### config.mk
export PLATFORM = asap7
export DESIGN_NAME = uart_tx_frame
export DESIGN_NICKNAME = d
export VERILOG_FILES = /design/src/rtl/uart_pkg.sv /design/src/rtl/parity.sv /design/src/rtl/uart_tx_frame.sv
export SDC_FILE = /design/constraint.sdc
export NUM_CORES = 1
export LEC_CHECK = 0
export BUFFER_PORTS_ARGS = -buffer_cell BUFx3_ASAP7_75t_R
export CAP_MARGIN = 5
export CELL_PAD_IN_SITES_DETAIL_PLACEMENT = 1
export CELL_PAD_IN_SITES_GLOBAL_PLACEMENT = 1
export CORE_MARGIN = 1.2
export CORE_UTILIZATION = 47
export CORNER = TC
export DETAILED_ROUTE_END_ITERATION = 12
export PLACE_DENSITY = 0.79
export SLEW_MARGIN = 10
export SYNTH_ARGS = -nofsm -noshare
export SYNTH_HDL_FRONTEND = slang
export SYNTH_SLANG_ARGS = --single-unit
### constraint.sdc
# times in ps, capacitances in fF
create_clock -name clk -period 415 [get_ports clk]
set_input_delay 83 -clock clk [delete_from_list [all_inputs] [get_ports clk]]
set_output_delay 83 -clock clk [all_outputs]
set_load 5 [all_outputs]
### src/rtl/uart_pkg.sv
// Shared UART TX definitions: frame FSM state encoding and parity-type constants.
// Parity type is 2 bits: 00 none, x1 odd, 10 even.
package uart_pkg;

  typedef enum logic [2:0] {
    IDLE   = 3'd0,
    START  = 3'd1,
    DATA   = 3'd2,
    PARITY = 3'd3,
    STOP   = 3'd4
  } uart_state_e;

  localparam logic [1:0] PAR_NONE = 2'b00;
  localparam logic [1:0] PAR_EVEN = 2'b10;

  // Odd parity is selected by bit 0 alone, whatever bit 1 holds.
  function automatic logic par_is_odd(input logic [1:0] parity_type);
    return parity_type[0];
  endfunction

endpackage

### src/rtl/parity.sv
// Combinational parity generator for a 7- or 8-bit character; zero latency, no handshake.
// Drives 0 when parity is disabled.
module parity
  import uart_pkg::*;
(
  input  logic [7:0] data,
  input  logic       data_length,
  input  logic [1:0] parity_type,
  output logic       parity_bit
);

  logic ones_odd;

  always_comb begin
    ones_odd = (^data[6:0]) ^ (data_length & data[7]);
    if (par_is_odd(parity_type)) begin
      parity_bit = ~ones_odd;
    end else if (parity_type == PAR_EVEN) begin
      parity_bit = ones_odd;
    end else begin
      parity_bit = 1'b0;
    end
  end

endmodule

### src/rtl/uart_tx_frame.sv
// UART TX framer: tx goes low on the edge after accept, each bit lasts CLKS_PER_BIT clocks; tx_ready only in IDLE.
// UART_TX_BREAK_EN: send_break holds the idle line low and blocks accepts; otherwise send_break is ignored.
module uart_tx_frame
  import uart_pkg::*;
#(
  parameter int CLKS_PER_BIT = 434
) (
  input  logic       clk,
  input  logic       rst_n,
  input  logic       tx_valid,
  output logic       tx_ready,
  input  logic [7:0] tx_data,
  input  logic       data_length,
  input  logic [1:0] parity_type,
  input  logic       stop_bits,
  input  logic       send_break,
  output logic       tx,
  output logic       tx_busy,
  output logic       tx_done
);

  localparam int BAUD_W = $clog2(CLKS_PER_BIT);
  localparam logic [BAUD_W-1:0] BAUD_LAST = BAUD_W'(CLKS_PER_BIT - 1);

  uart_state_e       state_q, state_d;
  logic [BAUD_W-1:0] baud_q, baud_d;
  logic [2:0]        bit_q, bit_d;
  logic [7:0]        shift_q, shift_d;
  logic [7:0]        data_q, data_d;
  logic              len_q, len_d;
  logic [1:0]        ptype_q, ptype_d;
  logic              stop2_q, stop2_d;
  logic              tx_q, tx_d;
  logic              done_q, done_d;

  logic       par_bit;
  logic       brk;
  logic       accept;
  logic       bit_end;
  logic [2:0] last_bit;

`ifdef UART_TX_BREAK_EN
  assign brk = send_break;
`else
  logic unused_send_break;
  assign unused_send_break = send_break;
  assign brk = 1'b0;
`endif

  parity u_parity (
    .data        (data_q),
    .data_length (len_q),
    .parity_type (ptype_q),
    .parity_bit  (par_bit)
  );

  assign tx_ready = (state_q == IDLE) && !brk;
  assign accept   = tx_valid && tx_ready;
  assign bit_end  = (baud_q == BAUD_LAST);
  assign last_bit = len_q ? 3'd7 : 3'd6;

  always_comb begin
    state_d = state_q;
    baud_d  = baud_q;
    bit_d   = bit_q;
    shift_d = shift_q;
    data_d  = data_q;
    len_d   = len_q;
    ptype_d = ptype_q;
    stop2_d = stop2_q;
    done_d  = 1'b0;

    case (state_q)
      IDLE: begin
        if (accept) begin
          state_d = START;
          baud_d  = '0;
          bit_d   = 3'd0;
          data_d  = tx_data;
          len_d   = data_length;
          ptype_d = parity_type;
          stop2_d = stop_bits;
          shift_d = {tx_data[7] & data_length, tx_data[6:0]};
        end
      end
      START: begin
        if (bit_end) begin
          state_d = DATA;
          baud_d  = '0;
        end else begin
          baud_d = baud_q + 1'b1;
        end
      end
      DATA: begin
        if (bit_end) begin
          baud_d  = '0;
          shift_d = shift_q >> 1;
          if (bit_q == last_bit) begin
            bit_d   = 3'd0;
            state_d = (ptype_q == PAR_NONE) ? STOP : PARITY;
          end else begin
            bit_d = bit_q + 3'd1;
          end
        end else begin
          baud_d = baud_q + 1'b1;
        end
      end
      PARITY: begin
        if (bit_end) begin
          state_d = STOP;
          baud_d  = '0;
        end else begin
          baud_d = baud_q + 1'b1;
        end
      end
      STOP: begin
        if (bit_end) begin
          baud_d = '0;
          // bit_q doubles as the stop-bit index in this state.
          if (stop2_q && (bit_q == 3'd0)) begin
            bit_d = 3'd1;
          end else begin
            bit_d   = 3'd0;
            state_d = IDLE;
            done_d  = 1'b1;
          end
        end else begin
          baud_d = baud_q + 1'b1;
        end
      end
      default: begin
        state_d = IDLE;
        baud_d  = '0;
        bit_d   = 3'd0;
      end
    endcase

    // Line level is derived from the next state so tx lands on the same edge as the transition.
    case (state_d)
      IDLE:    tx_d = ~brk;
      START:   tx_d = 1'b0;
      DATA:    tx_d = shift_d[0];
      PARITY:  tx_d = par_bit;
      STOP:    tx_d = 1'b1;
      default: tx_d = 1'b1;
    endcase
  end

  always_ff @(posedge clk or negedge rst_n) begin
    if (!rst_n) begin
      state_q <= IDLE;
      baud_q  <= '0;
      bit_q   <= 3'd0;
      shift_q <= 8'd0;
      data_q  <= 8'd0;
      len_q   <= 1'b0;
      ptype_q <= PAR_NONE;
      stop2_q <= 1'b0;
      tx_q    <= 1'b1;
      done_q  <= 1'b0;
    end else begin
      state_q <= state_d;
      baud_q  <= baud_d;
      bit_q   <= bit_d;
      shift_q <= shift_d;
      data_q  <= data_d;
      len_q   <= len_d;
      ptype_q <= ptype_d;
      stop2_q <= stop2_d;
      tx_q    <= tx_d;
      done_q  <= done_d;
    end
  end

  assign tx      = tx_q;
  assign tx_busy = (state_q != IDLE);
  assign tx_done = done_q;

endmodule

### asap7_excerpts/config.mk
# Some lines of asap7/config.mk
# A value set with ?= is a default, which the design's own settings replace.
export DONT_USE_CELLS          = *x1p*_ASAP7* *xp*_ASAP7*
export DONT_USE_CELLS          += SDF* ICG*
export IO_PLACER_H             ?= M4
export IO_PLACER_V             ?= M5
export PLACE_DENSITY ?= 0.60
export MIN_ROUTING_LAYER       ?= M2
export MIN_CLK_ROUTING_LAYER   ?= M4
export MAX_ROUTING_LAYER       ?= M7
### asap7_excerpts/tech.lef
# Some lines of asap7/lef/asap7_tech_1x_201209.lef
LAYER M1
  TYPE ROUTING ;
  DIRECTION VERTICAL ;
  PITCH 0.036 ;
  WIDTH 0.018 ;
END M1
LAYER M2
  TYPE ROUTING ;
  DIRECTION HORIZONTAL ;
  WIDTH 0.018 ;
  PITCH 0.045 0.036 ;
END M2
LAYER M3
  TYPE ROUTING ;
  DIRECTION VERTICAL ;
  PITCH 0.036 ;
  WIDTH 0.018 ;
END M3
LAYER M4
  TYPE ROUTING ;
  DIRECTION HORIZONTAL ;
  PITCH 0.048 ;
  WIDTH 0.024 ;
END M4
LAYER M5
  TYPE ROUTING ;
  DIRECTION VERTICAL ;
  PITCH 0.048 ;
  WIDTH 0.024 ;
END M5
LAYER M6
  TYPE ROUTING ;
  DIRECTION HORIZONTAL ;
  PITCH 0.064 ;
  WIDTH 0.032 ;
END M6
LAYER M7
  TYPE ROUTING ;
  DIRECTION VERTICAL ;
  PITCH 0.064 ;
  WIDTH 0.032 ;
  TYPE ROUTING ;
  DIRECTION VERTICAL ;
END M7
# Some lines of asap7/lef/asap7sc7p5t_28_R_1x_220121a.lef
SITE asap7sc7p5t
  CLASS CORE ;
  SIZE 0.054 BY 0.270 ;
END asap7sc7p5t
### asap7_excerpts/setRC.tcl
# Some lines of asap7/setRC.tcl
# Resistance in kohm and capacitance in fF, per um of wire. Final timing uses extracted values instead.
set_layer_rc -layer M2 -resistance 4.62311E-02 -capacitance 1.84542E-01
set_layer_rc -layer M3 -resistance 3.63251E-02 -capacitance 1.53955E-01
set_layer_rc -layer M4 -resistance 2.03083E-02 -capacitance 1.89434E-01
set_layer_rc -layer M5 -resistance 1.93005E-02 -capacitance 1.71593E-01
set_layer_rc -layer M6 -resistance 1.18619E-02 -capacitance 1.76146E-01
set_layer_rc -layer M7 -resistance 1.25311E-02 -capacitance 1.47030E-01
set_wire_rc -signal -resistance 3.23151E-02 -capacitance 1.73323E-01
set_wire_rc -clock -resistance 5.13971E-02 -capacitance 1.44549E-01
### asap7_excerpts/cells.lib
/* Parts of the Liberty data used for synthesis and timing (excerpt, values as in the source).
   Cells: for some kinds of gate, the type with the most total area after synthesis of run 1. Some
   cells of the worst setup path after synthesis of run 1 are included. Delay tables are given for
   some arcs of that path. The other tables are samples, cut to their first index points. Units and
   nominal conditions, the same in each file, are given once. Everything else is left out. */
/* asap7/lib/NLDM/asap7sc7p5t_AO_RVT_TT_nldm_211120.lib.gz */
library (asap7sc7p5t_AO_RVT_TT_nldm_211120) {
  delay_model : table_lookup;
  capacitive_load_unit (1,ff);
  leakage_power_unit : "1pW";
  time_unit : "1ps";
  voltage_unit : "1V";
  input_threshold_pct_fall : 50;
  input_threshold_pct_rise : 50;
  nom_temperature : 25;
  nom_voltage : 0.7;
  output_threshold_pct_fall : 50;
  output_threshold_pct_rise : 50;
  slew_lower_threshold_pct_fall : 10;
  slew_lower_threshold_pct_rise : 10;
  slew_upper_threshold_pct_fall : 90;
  slew_upper_threshold_pct_rise : 90;
  operating_conditions (PVT_0P7V_25C) {
    process : 1;
    temperature : 25;
    voltage : 0.7;
  }
  cell (AO21x1_ASAP7_75t_R) {
    area : 0.08748;
    leakage_power () {
      value : 121.333;
    }
    pin (Y) {
      direction : output;
      function : "(A1 * A2) + (B)";
    }
    pin (A1) {
      direction : input;
      capacitance : 0.556025;
      rise_capacitance : 0.556025;
      fall_capacitance : 0.547479;
    }
    pin (A2) {
      direction : input;
      capacitance : 0.57002;
      rise_capacitance : 0.57002;
      fall_capacitance : 0.56961;
    }
    pin (B) {
      direction : input;
      capacitance : 0.570737;
      rise_capacitance : 0.56451;
      fall_capacitance : 0.570737;
    }
  }
}
/* asap7/lib/NLDM/asap7sc7p5t_INVBUF_RVT_TT_nldm_220122.lib.gz */
library (asap7sc7p5t_INVBUF_RVT_TT_nldm_211120) {
  lu_table_template (delay_template_7x7_x1) {
    variable_1 : input_net_transition;
    variable_2 : total_output_net_capacitance;
  }
  cell (BUFx6f_ASAP7_75t_R) {
    area : 0.1458;
    pin (Y) {
      direction : output;
      function : "A";
      timing () {
        related_pin : "A";
        timing_sense : positive_unate;
        timing_type : combinational;
        cell_fall (delay_template_7x7_x1) {
          index_1 ("5, 10, 20, 40, 80, 160, 320");
          index_2 ("2.88, 5.76, 11.52, 23.04, 46.08, 92.16, 184.32");
          values ( \
            "15.8558, 18.1043, 21.8641, 28.5753, 41.4033, 66.7055, 117.228", \
            "17.6858, 19.9362, 23.7036, 30.4251, 43.2495, 68.5685, 119.083", \
            "21.2604, 23.4789, 27.2467, 33.9522, 46.7578, 72.028, 122.543", \
            "27.2737, 29.6023, 33.501, 40.2615, 53.0502, 78.4474, 128.971", \
            "35.5785, 38.1133, 42.1747, 49.1103, 61.9839, 87.2891, 137.748", \
            "46.8189, 49.6562, 54.0969, 61.3466, 74.2953, 99.6163, 150.213", \
            "62.2754, 65.5446, 70.569, 78.3292, 91.6669, 116.761, 167" \
          );
        }
      }
    }
    pin (A) {
      direction : input;
      capacitance : 1.20287;
      rise_capacitance : 1.20169;
      fall_capacitance : 1.20287;
    }
  }
}
/* asap7/lib/NLDM/asap7sc7p5t_SEQ_RVT_TT_nldm_220123.lib */
library (asap7sc7p5t_SEQ_RVT_TT_nldm_220123) {
  power_lut_template (passive_power_template_7x1) {
    variable_1 : input_transition_time;
  }
  cell (DFFASRHQNx1_ASAP7_75t_R) {
    area : 0.37908;
    leakage_power () {
      value : 288.555;
    }
    pin (QN) {
      direction : output;
      function : "IQN";
    }
    pin (CLK) {
      direction : input;
      capacitance : 0.462899;
      rise_capacitance : 0.462899;
      fall_capacitance : 0.461096;
      internal_power () {
        when : "(!D * !RESETN * !SETN * !QN)";
        rise_power (passive_power_template_7x1) {
          index_1 ("5, 10");
          values ( \
            "0.267014, 0.264108" \
          );
        }
      }
    }
    pin (D) {
      direction : input;
      capacitance : 0.561679;
      rise_capacitance : 0.561679;
      fall_capacitance : 0.558755;
    }
    pin (RESETN) {
      direction : input;
      capacitance : 0.73979;
      rise_capacitance : 0.73979;
      fall_capacitance : 0.737324;
    }
    pin (SETN) {
      direction : input;
      capacitance : 1.07945;
      rise_capacitance : 1.07724;
      fall_capacitance : 1.07945;
    }
    ff (IQN,IQNN) {
      clear : "!SETN";
      clocked_on : "CLK";
      next_state : "!D";
      preset : "!RESETN";
    }
  }
}
/* asap7/lib/NLDM/asap7sc7p5t_SIMPLE_RVT_TT_nldm_211120.lib.gz */
library (asap7sc7p5t_SIMPLE_RVT_TT_nldm_211120) {
  lu_table_template (delay_template_7x7_x1) {
    variable_1 : input_net_transition;
    variable_2 : total_output_net_capacitance;
  }
  cell (AND2x4_ASAP7_75t_R) {
    area : 0.1458;
    pin (Y) {
      direction : output;
      function : "(A * B)";
      timing () {
        related_pin : "B";
        timing_sense : positive_unate;
        timing_type : combinational;
        cell_fall (delay_template_7x7_x1) {
          index_1 ("5, 10, 20, 40, 80, 160, 320");
          index_2 ("2.88, 5.76, 11.52, 23.04, 46.08, 92.16, 184.32");
          values ( \
            "18.3162, 21.3482, 26.6195, 36.3017, 55.1706, 92.8013, 167.824", \
            "19.9531, 23.0185, 28.2811, 37.9827, 56.8738, 94.4759, 169.524", \
            "23.5853, 26.6441, 31.7598, 41.4438, 60.4536, 98.0235, 173.079", \
            "29.9107, 33.0329, 38.357, 48.0821, 66.9339, 104.49, 179.53", \
            "38.7101, 42.114, 47.6299, 57.5061, 76.3985, 113.999, 188.973", \
            "51.1006, 54.7865, 60.7765, 70.838, 89.8479, 127.557, 202.445", \
            "68.4431, 72.7594, 79.2852, 89.8106, 108.917, 146.392, 221.453" \
          );
        }
      }
    }
    pin (A) {
      direction : input;
      capacitance : 1.02282;
      rise_capacitance : 1.02282;
      fall_capacitance : 1.00014;
    }
    pin (B) {
      direction : input;
      capacitance : 0.986417;
      rise_capacitance : 0.98545;
      fall_capacitance : 0.986417;
    }
  }
  cell (AND3x1_ASAP7_75t_R) {
    area : 0.08748;
    leakage_power () {
      value : 100.76;
    }
    pin (Y) {
      direction : output;
      function : "(A * B * C)";
    }
    pin (A) {
      direction : input;
      capacitance : 0.589755;
      rise_capacitance : 0.589102;
      fall_capacitance : 0.589755;
    }
    pin (B) {
      direction : input;
      capacitance : 0.553015;
      rise_capacitance : 0.553015;
      fall_capacitance : 0.541101;
    }
    pin (C) {
      direction : input;
      capacitance : 0.55229;
      rise_capacitance : 0.55229;
      fall_capacitance : 0.539277;
    }
  }
  cell (NAND2x1_ASAP7_75t_R) {
    area : 0.08748;
    leakage_power () {
      value : 91.2355;
    }
    pin (Y) {
      direction : output;
      function : "(!A) + (!B)";
    }
    pin (A) {
      direction : input;
      capacitance : 0.990183;
      rise_capacitance : 0.990183;
      fall_capacitance : 0.953971;
    }
    pin (B) {
      direction : input;
      capacitance : 0.990331;
      rise_capacitance : 0.988843;
      fall_capacitance : 0.990331;
    }
  }
  cell (NOR2x1_ASAP7_75t_R) {
    area : 0.08748;
    leakage_power () {
      value : 82.0628;
    }
    pin (Y) {
      direction : output;
      function : "(!A * !B)";
    }
    pin (A) {
      direction : input;
      capacitance : 1.00136;
      rise_capacitance : 0.963743;
      fall_capacitance : 1.00136;
    }
    pin (B) {
      direction : input;
      capacitance : 1.01718;
      rise_capacitance : 1.01718;
      fall_capacitance : 1.01471;
    }
  }
}
The excerpt's cells in the synthesized netlist of run 1.
Cells by type: DFFASRHQNx1 (number 37, total area 14.026 um^2); AO21x1 (number 24, total area 2.100 um^2); AND3x1 (number 18, total area 1.575 um^2); NOR2x1 (number 17, total area 1.487 um^2); NAND2x1 (number 13, total area 1.137 um^2); AND2x4 (number 1, total area 0.146 um^2); BUFx6f (number 1, total area 0.146 um^2); other types (26) (number 93, total area 8.865 um^2); total (number 204, total area 29.481 um^2).

Slew, load and delay along the worst setup path after synthesis of run 1. No wires, ideal clock.

Path kind: flip-flop to flip-flop. Clock arrival at the launching flip-flop: 0.0 ps.

Arc by arc: DFFASRHQNx1 (arc CLK to QN, edge in and out rise to fall, input transition 0.0 ps, load capacitance 4.51 fF, arc delay 73.1 ps); AND3x1 (arc A to Y, edge in and out fall to fall, input transition 48.5 ps, load capacitance 1.20 fF, arc delay 26.8 ps); BUFx6f (arc A to Y, edge in and out fall to fall, input transition 12.4 ps, load capacitance 8.65 fF, arc delay 22.7 ps); AND2x4 (arc B to Y, edge in and out fall to fall, input transition 14.5 ps, load capacitance 4.66 fF, arc delay 23.5 ps); OR3x2 (arc B to Y, edge in and out fall to fall, input transition 12.7 ps, load capacitance 3.56 fF, arc delay 41.8 ps); OR4x1 (arc D to Y, edge in and out fall to fall, input transition 22.0 ps, load capacitance 2.10 fF, arc delay 47.0 ps); AND3x1 (arc C to Y, edge in and out fall to fall, input transition 23.7 ps, load capacitance 0.57 fF, arc delay 21.0 ps); AO21x2 (arc B to Y, edge in and out fall to fall, input transition 7.7 ps, load capacitance 0.56 fF, arc delay 23.9 ps).

Arrival time: 279.7 ps. Data required time: 406.6 ps. Path slack: 126.9 ps.

==> results.txt, run 1 <==
Status -> finished, final reports clean
Crit-path max FO -> 31
Seq/Total Area, Yosys -> 47.6%
End of the critical path -> shift_q[5]
H-tree levels -> 2
Clk buf depth -> 2
Area grow syn2layout -> 16.6%
Max-slew headroom -> 59.4%
Crit. path cell count -> 4
Nets -> 272
Global Route Usage Sum -> 6.00%
Vias/cell -> 6.35
Port Buffer Count -> 18
Leak -> 0.0225 uW
Yosys Warn Count -> 1
Commonest cells post-synth -> DFFASRHQNx1 (37), AO21x1 (24), INVx1 (23)
CP bufs+invs -> 0
# Post-CTS Setup Buffers -> 0
CP Cell Sequence -> AND3x1 -> AND2x2 -> NOR2x1 -> AO21x1
Vias post-DR -> 1989
CP endpoint kind -> flop
DR pass1 iterations -> 2
Max-slew violation count -> 0
Asr flop ratio synth -> 100%
Top Ports -> 20
Die area -> 106 sq um
Final Util -> 58.1%
First-iteration detailed-routing DRC count -> 44
Final Skew -> 5.72 ps
Resized cells post-CTS -> 0
Register Area -> 14.0 sq um
Die width -> 10.3 microns
Worst Tran Pin Value -> 130 ps
# setup viols final -> 0
TritonCTS clock tree -> built
Delay-heaviest family, CP -> simple AND/OR/NAND/NOR gates
M2 wire length -> 206 microns
CP max-delay cell -> DFFASRHQNx1
DRT Wirelength -> 501 microns
Synth Area per Inst -> 0.145 sq um
Crit path from -> state_q[1]
Vias in the first global route -> 1850
Synth Cell Area -> 29.5 sq um
Fill count -> 442
Main flop type after synthesis -> DFFASRHQNx1
Root Driver -> BUFx2
Crit Path Class -> reg -> reg
CTS Sinks -> 37
Most common cell in the netlist -> DFFASRHQNx1
Clock period minus final worst setup slack -> 315 ps
First-pass GRT wire length -> 853 microns
Cell variety after synth -> 33
Multi-input gate area -> 13.7 sq um
CTS clk-pin slew, worst paths -> 34 ps
Crit path DAT -> 365 ps
Routed wl M4 -> 34 microns
WP data required -> 465 ps
Worst reg2reg setup slack -> 100 ps
Worst Setup Start Kind -> flop
Die Height -> 10.3 microns
Routed wl M3 -> 239 microns
R2R cell count -> 4
WL per Instance -> 1.60 microns
Synth area leader -> DFFASRHQNx1
Core Area -> 59.2 sq um
Final worst path period share -> 76.0%
Pin count of the biggest net entering global routing -> 38
Hold Violations, Final -> 0
GPL Wtd Cong -> 0.555
Largest cells by area after synthesis -> DFFASRHQNx1 (48%), AO21x1 (7.1%), AND3x1 (5.3%), NOR2x1 (5.0%), NAND2x1 (3.9%)
FF+latch count, synth -> 37
Syn Inst Count -> 204
CP peak stage delay -> 84 ps
Antenna Cells -> 0
RSZ-0062 raised after global routing -> false
Remaining antenna violation count after routing -> 0
Top cell type's share of synthesized area -> 47.6%
RR Startpoint -> state_q[1]
Max-cap viol count -> 0
Upper clock frequency limit -> 3170 MHz
Max Used Layer -> M5
Hold_ws -> 38.2 ps
PwrDens -> 10600 nW/um^2
Num rows -> 28
CTS buffer count -> 5
Total gr overflow -> 0
Final Non-Filler Cells -> 313
CTS Hold Buffers Added -> 0
Dpl ws -> 112 ps
Worst hold-check path type -> in -> async
Worst Setup Slack, final -> 99.8 ps
Worst IR drop on VDD -> 2.18 mV
Placed Cells -> 305
RR Endpoint -> shift_q[5]
Layout cell share with drive strength beyond 1 -> 21.8%
Initial Util -> 49.8%
DP Wirelength -> 370 microns
Worst skew pair latency -> 54 ps
Post-route DRC -> 0
Setup_tns -> 0 ps
[cell type report]
cell class	instances	area share (%)
Multi-Input combinational cell	134	39.8
Timing Repair Buffer	18	4.58
Tap cell	56	4.75
Sequential cell	37	40.8
Inverter	23	2.93
Clock buffer	8	2.46
Tie cell	37	4.71
[logic make-up (layout without fill, tap and decap cells)]
family | Yosys count | in the layout | share of synthesized area, %
XOR/XNOR | 10 | 10 | 5.44
AND/OR/NAND/NOR | 77 | 77 | 24.2
flip-flops | 37 | 37 | 47.6
AO/OA/AOI/OAI | 47 | 47 | 16.8
buffers and inverters | 32 | 49 | 5.89
other | 1 | 37 | 0.148
[worst min-delay path by stage]
stage / to / slack (ps) / cells after the start
finish: data_q[2] / 38 / 1
CTS: data_q[2] / 40 / 1
global route: ptype_q[1] / 37 / 2
floorplan: tx / 56 / 0
global placement: shift_q[3] / 70 / 2
detailed placement: shift_q[2] / 70 / 2
[per-stage QoR]
| step | area (sq um) | total power (uW) |
|---|---|---|
| floorplan | 31.1 | 283 |
| finish | 34.4 | 366 |
| CTS | 34.4 | 367 |
| global route | 34.4 | 380 |
| global placement | 33.5 | 297 |
| detailed placement | 33.5 | 299 |
[power by group]
part	internal, uW	switching, uW
registers	127	29.9
clock network	34.7	34.4
logic	78.2	61.8
total	240	126
[layer usage]
layer | track usage [%] | vias to the layer above
M3 | 11.0 | 83
M4 | 1.79 | 20
M7 | 0 | -
M2 | 14.0 | 1128
M5 | 2.51 | 0
M1 | - | 758
M6 | 0 | 0
[state kept, by name (all words and copies together) (netlist names)]
name	count
stop2_q	1
state_q	3
baud_q	9
ptype_q	2
len_q	1
data_q	8
tx_done	1
bit_q	3
shift_q	8
tx	1
[cells in the final DEF (no fill, tap or decap), types with 4 or more instances in the layout]
cell type	n
AO32x1	7
OR3x1	7
INVx1	23
XNOR2x2	5
BUFx2	6
DFFASRHQNx1	37
AO21x1	24
TIEHIx1	37
NOR2x1	17
AND2x2	7
XOR2x2	5
NAND2x1	13
BUFx3	18
AND3x1	18
OAI21x1	4
[worst register-to-register path, stage delays in order (launching register included)]
cell	delay (ps)
DFFASRHQNx1	84
AND3x1	53
AND2x2	75
NOR2x1	67
AO21x1	33
Note: power is estimated with default switching activity, not from simulation.
==> run 2: changes to the inputs <==
- CORE_UTILIZATION: 47 -> 43
- PLACE_DENSITY: 0.79 -> 0.77
- clock period: 415 -> 275 ps (I/O delays scaled with it)
==> run 2 against run 1 <==
  * Register-to-register slack got worse by 96 ps
  * Clock skew is 0.87 ps lower
  * Critical path depth up 2
  * Global-route usage is 0.31 points higher
  * Die area up 7.1%
  * Sequential share of layout area fell by 2.7 points
  * Final area is 7.2% higher
  * Largest power group is now combinational logic
==> results.txt, run 2 (synthesized netlist as in run 1, its figures left out) <==
Initial Util -> 44.3% (-5.5 points)
Antenna Cells -> 0 (unchanged)
Upper clock frequency limit -> 3690 MHz (+16%)
DR pass1 iterations -> 2 (unchanged)
Num rows -> 30 (+7.1%)
RR Startpoint -> state_q[1]
Pin count of the biggest net entering global routing -> 38 (unchanged)
First-iteration detailed-routing DRC count -> 64 (+45%)
CTS buffer count -> 5 (unchanged)
RR Endpoint -> baud_q[8]
Vias in the first global route -> 2007 (+8.5%)
Layout cell share with drive strength beyond 1 -> 30.8% (+9.0 points)
Global Route Usage Sum -> 6.31% (+0.31 points)
Leak -> 0.0271 uW (+21%)
R2R cell count -> 6 (+2)
CP Cell Sequence -> AND3x4 -> AND2x4 -> OR3x2 -> OR4x1 -> NOR2x1 -> AO21x2
Worst IR drop on VDD -> 3.25 mV (+49%)
Worst Setup Start Kind -> flop
CP bufs+invs -> 0 (unchanged)
Total gr overflow -> 0 (unchanged)
Worst Setup Slack, final -> 4.30 ps (-95.5 ps)
Remaining antenna violation count after routing -> 0 (unchanged)
CP max-delay cell -> DFFASRHQNx1
CP endpoint kind -> flop
Worst hold-check path type -> in -> async
CTS Sinks -> 37 (unchanged)
Crit path from -> state_q[1]
Status -> finished, final reports clean
Core Area -> 66.5 sq um (+12%)
GPL Wtd Cong -> 0.550 (-0.85%)
Port Buffer Count -> 18 (unchanged)
Dpl ws -> 7.24 ps (-105 ps)
Most frequent cells in the layout -> DFFASRHQNx1 (37), TIEHIx1 (37), BUFx3 (36), AO21x1 (23), INVx1 (22)
H-tree levels -> 2 (unchanged)
Clk buf depth -> 2 (unchanged)
Area grow syn2layout -> 25.0%
PwrDens -> 15600 nW/um^2 (+47%)
Hold_ws -> 10.1 ps (-28.2 ps)
TritonCTS clock tree -> built
Hold Violations, Final -> 0 (unchanged)
Clock period minus final worst setup slack -> 271 ps (-44.5 ps)
CP peak stage delay -> 73 ps (-11 ps)
Vias post-DR -> 2094 (+5.3%)
Final worst path period share -> 98.4% (+22 points)
Die width -> 10.7 microns (+3.5%)
Root Driver -> BUFx2
Die area -> 114 sq um (+7.1%)
WL per Instance -> 1.62 microns (+1.2%)
Post-route DRC -> 0 (unchanged)
Crit Path Class -> reg -> reg
CTS Hold Buffers Added -> 0 (unchanged)
WP data required -> 314 ps (-151 ps)
Worst reg2reg setup slack -> 4 ps (-96 ps)
Largest register FFs -> 9 (unchanged)
Nets -> 294 (+8.1%)
Crit-path max FO -> 5 (-84%)
Vias/cell -> 6.18 (-2.8%)
Final Skew -> 4.85 ps (-0.872 ps)
DRT Wirelength -> 549 microns (+9.6%)
First-pass GRT wire length -> 922 microns (+8.1%)
Max-slew violation count -> 0 (unchanged)
Worst skew pair latency -> 54 ps (about the same)
Worst Tran Pin Value -> 117 ps (-13.0 ps)
DP Wirelength -> 419 microns (+13%)
Die Height -> 10.7 microns (+3.5%)
Top reg by flops -> baud_q
Delay-heaviest family, CP -> simple AND/OR/NAND/NOR gates
CTS clk-pin slew, worst paths -> 36 ps (+2 ps)
Max-slew headroom -> 63.5% (+4.1 points)
RSZ-0062 raised after global routing -> true
Top Ports -> 20 (unchanged)
Crit path DAT -> 310 ps (-55 ps)
End of the critical path -> baud_q[8]
Max-cap viol count -> 0 (unchanged)
# setup viols final -> 0 (unchanged)
Top Registers -> baud_q x9, data_q x8, shift_q x8
Overall power -> 574 uW (+57%)
Crit. path cell count -> 6 (+2)
## run 2: cell count changes in the layout (fill, tap and decap cells not counted), sizes merged
cell / before / now
INV: 23 / 25
BUF: 26 / 46
## run 2: power by group
group | leakage [uW] | total, uW | internal [uW] | switching, uW
Combinational | 0.0203 | 258 | 146 | 113
Clock | 0.000801 | 92.2 | 36.7 | 55.6
Sequential | 0.00602 | 224 | 191 | 32.8
Total | 0.0271 | 574 | 373 | 201
## run 2: cell type report
type	count	area [sq um]
Clock inverter	2	0.146
Tie cell	37	1.62
Multi-Input combinational cell	134	14.0
Fill cell	477	29.6
Inverter	23	1.04
Clock buffer	6	0.569
Sequential cell	37	14.0
Tap cell	60	1.75
Timing Repair Buffer	40	3.73
## run 2: worst min path at each step
stage | from | endpoint | cells past startpoint
after detailed placement | shift_q[5] | shift_q[5] | 2
final | rst_n | bit_q[2] | 1
after global placement | shift_q[2] | shift_q[2] | 2
after global routing | tx_data[1] | data_q[1] | 2
after CTS | rst_n | bit_q[2] | 1
after floorplan | rst_n | tx | 0
## run 2: per-stage QoR
stage	area (sq um)	std cells	util, %	setup TNS, ps
2_1_floorplan	31.3	240	-	-19.1
3_3_place_gp	35.7	330	53.8	0
3_5_place_dp	35.7	330	53.8	0
4_1_cts	36.5	338	54.9	0
5_1_grt	36.8	339	55.4	-2.04
6_report	36.8	339	55.4	0
## run 2: routing by layer
layer	wire length (microns)	track usage (%)
M2	227	14.4
M3	269	12.3
M4	33	1.69
M5	19	2.34
M6	0	0
M7	0	0
## run 2: repair_timing
action                     CTS  global route
setup buffers                0             1
resized for setup            2             9
hold endpoints to repair     0             0
setup endpoints to repair    2             3
cloned                       0             0
pin swaps                    0             7
==> run 3: changes to the inputs <==
- ABC_AREA: unset -> 1
- CORE_UTILIZATION: 43 -> 44
- PLACE_DENSITY: 0.77 -> 0.78
==> run 3 against run 2 <==
  * Synthesized area increased by 14%
  * Sequential share of layout area decreased by 4.0 points
  * Combinational power increased by 87%
  * Worst hold slack improved by 5.5 ps
  * Largest power group unchanged
==> results.txt, run 3 <==
GPL Wtd Cong -> 0.527 (-4.3%)
WP data required -> 220 ps (-94 ps)
Max-slew headroom -> 71.8% (+8.3 points)
Delay-heaviest family, CP -> flip-flops
Largest register FFs -> 9 (unchanged)
Total gr overflow -> 0 (unchanged)
Synth Area per Inst -> 0.142 sq um (-1.8%)
Num rows -> 31 (+3.3%)
Worst min-delay path startpoint -> data_length
Syn Inst Count -> 237 (+16%)
Worst Hold Depth -> 2
Clk buf depth -> 2 (unchanged)
Dpl ws -> 10.3 ps (+3.07 ps)
Seq/Total Area, Yosys -> 41.7% (-5.9 points)
RR Startpoint -> state_q[1]
Asr flop ratio synth -> 100% (unchanged)
Final Non-Filler Cells -> 379 (+12%)
Crit-path max FO -> 10 (+5)
Fill count -> 508 (+6.5%)
Largest cells by area after synthesis -> DFFASRHQNx1 (42%), INVx1 (4.9%), OAI21x1 (4.5%), NAND2x1 (4.4%), AO21x1 (3.9%)
Global Route Usage Sum -> 6.23% (-0.074 points)
Area grow syn2layout -> 22.3%
CP endpoint kind -> primary output
Initial Util -> 46.2% (+1.9 points)
DR pass1 iterations -> 2 (unchanged)
Yosys Warn Count -> 1 (unchanged)
Worst Tran Pin Value -> 90.3 ps (-26.6 ps)
Crit path DAT -> 213 ps (-97 ps)
Worst reg2reg setup slack -> 8 ps (+4 ps)
Layout cell share with drive strength beyond 1 -> 30.3% (-0.54 points)
DP Wirelength -> 467 microns (+12%)
Antenna Cells -> 0 (unchanged)
CTS clk-pin slew, worst paths -> 38 ps (+2 ps)
# setup viols final -> 0 (unchanged)
Synth area leader -> DFFASRHQNx1
CP bufs+invs -> 2 (+2)
Crit Path Class -> reg -> out
Most common cell in the netlist -> INVx1
Vias in the first global route -> 2112 (+5.2%)
Core Area -> 72.8 sq um (+9.5%)
Die Height -> 11.1 microns (+4.3%)
Final Skew -> 6.06 ps (+1.21 ps)
R2R cell count -> 8 (+2)
Top cell type's share of synthesized area -> 41.7% (-5.9 points)
Placed Cells -> 360 (+9.1%)
DRT Wirelength -> 607 microns (+11%)
CP max-delay cell -> DFFASRHQNx1
Top Ports -> 20 (unchanged)
Most frequent cells in the layout -> INVx1 (38), BUFx3 (38), DFFASRHQNx1 (37), TIEHIx1 (37), NAND2x1 (17)
Worst IR drop on VDD -> 3.90 mV (+20%)
Hold endpoint -> shift_q[7]
Top Registers -> baud_q x9, data_q x8, shift_q x8
Max-slew violation count -> 0 (unchanged)
Leak -> 0.0307 uW (+13%)
Remaining antenna violation count after routing -> 0 (unchanged)
Cell variety after synth -> 36 (+9.1%)
Port Buffer Count -> 18 (unchanged)
Worst hold-check path type -> in -> reg
Pin count of the biggest net entering global routing -> 29 (-24%)
Root Driver -> BUFx2
H-tree levels -> 2 (unchanged)
Upper clock frequency limit -> 3740 MHz (+1.1%)
Commonest cells post-synth -> INVx1 (38), DFFASRHQNx1 (37), NAND2x1 (17)
RR Endpoint -> bit_q[2]
Hold Violations, Final -> 0 (unchanged)
RSZ-0062 raised after global routing -> true
CTS buffer count -> 5 (unchanged)
TritonCTS clock tree -> built
Die width -> 11.1 microns (+4.3%)
Die area -> 124 sq um (+8.8%)
Synth Cell Area -> 33.6 sq um (+14%)
Worst Setup Slack, final -> 7.27 ps (+2.97 ps)
Vias post-DR -> 2297 (+9.7%)
Vias/cell -> 6.06 (-1.9%)
Nets -> 332 (+13%)
Post-route DRC -> 0 (unchanged)
Worst skew pair latency -> 54 ps (about the same)
WL per Instance -> 1.60 microns (-1.1%)
Max-cap viol count -> 0 (unchanged)
Clock period minus final worst setup slack -> 268 ps (-2.97 ps)
Main flop type after synthesis -> DFFASRHQNx1
PwrDens -> 20600 nW/um^2 (+32%)
Final worst path period share -> 97.4% (-1.1 points)
Top reg by flops -> baud_q
CP peak stage delay -> 71 ps (-2 ps)
FF+latch count, synth -> 37 (unchanged)
CP Cell Sequence -> AND3x4 -> BUFx3 -> BUFx6f
Worst Setup Start Kind -> flop
Status -> finished, final reports clean
First-pass GRT wire length -> 994 microns (+7.8%)
First-iteration detailed-routing DRC count -> 48 (-25%)
CTS Sinks -> 37 (unchanged)
==> run 3: cell types whose count changed in the layout (fill, tap and decap cells not counted), sizes merged, moves of 5 or more <==
cell,change
NAND2,+8
AO221,+5
AO32,-5
AO21,-9
OAI21,+9
AOI21,+5
OR3,-6
INV,+24
NAND3,+7
==> run 3: cell type report <==
cell class / count / area [sq um] / area share, %
multi-input combinational: 146 / 16.8 / 40.9
sequential: 37 / 14.0 / 34.1
timing repair buffer: 41 / 3.69 / 8.97
inverter: 48 / 2.30 / 5.60
tap: 62 / 1.81 / 4.40
tie: 37 / 1.62 / 3.94
clock buffer: 7 / 0.744 / 1.81
clock inverter: 1 / 0.102 / 0.248
==> run 3: kinds of logic (layout without fill, tap and decap cells) <==
group                  Yosys count  count (layout)  share of synthesized area (%)
AO/OA/AOI/OAI                   56              56                           18.6
AND/OR/NAND/NOR                 80              80                           26.5
buffers and inverters           53              97                           8.15
flip-flops                      37              37                           41.7
other                            1              37                          0.130
XOR/XNOR                        10              10                           4.86
==> run 3: through the flow <==
| step | setup TNS (ps) | area, sq um | hold slack, ps | util, % | power (uW) |
|---|---|---|---|---|---|
| floorplan | 0 | 35.2 | 28.3 | - | 650 |
| global placement | 0 | 39.2 | 61.1 | 53.9 | 716 |
| detailed placement | 0 | 39.2 | 62.9 | 53.9 | 724 |
| CTS | 0 | 40.4 | 0.893 | 55.6 | 837 |
| global route | -1.58 | 41.1 | 10.8 | 56.5 | 880 |
| finish | 0 | 41.1 | 15.5 | 56.5 | 845 |
==> run 3: repair_timing <==
action,in CTS,in global routing
hold buffers,0,1
pin swaps,1,5
endpoints found under the hold margin,0,4
setup buffers,4,6
endpoints found under the setup margin,2,5
cloned,0,0
resized for setup,0,3
==> run 3: layer usage <==
layer	wire length (microns)	GRT usage, %
M7	0	0
M6	0	0
M5	20	2.12
M4	37	1.23
M3	293	12.2
M2	255	14.8
==> run 3: worst max path at each step <==
stage,from,end,cells past startpoint
global route,baud_q[1],bit_q[2],7
global placement,baud_q[8],baud_q[8],8
finish,state_q[0],tx_ready,3
CTS,state_q[1],tx_ready,3
detailed placement,baud_q[8],baud_q[8],8
floorplan,state_q[2],baud_q[8],8
==> run 3: power by group <==
| group | internal [uW] | total (uW) | switching [uW] |
|---|---|---|---|
| Clock | 48.2 | 104 | 56.1 |
| Combinational | 222 | 482 | 260 |
| Sequential | 214 | 259 | 45.2 |
| Total | 484 | 845 | 361 |
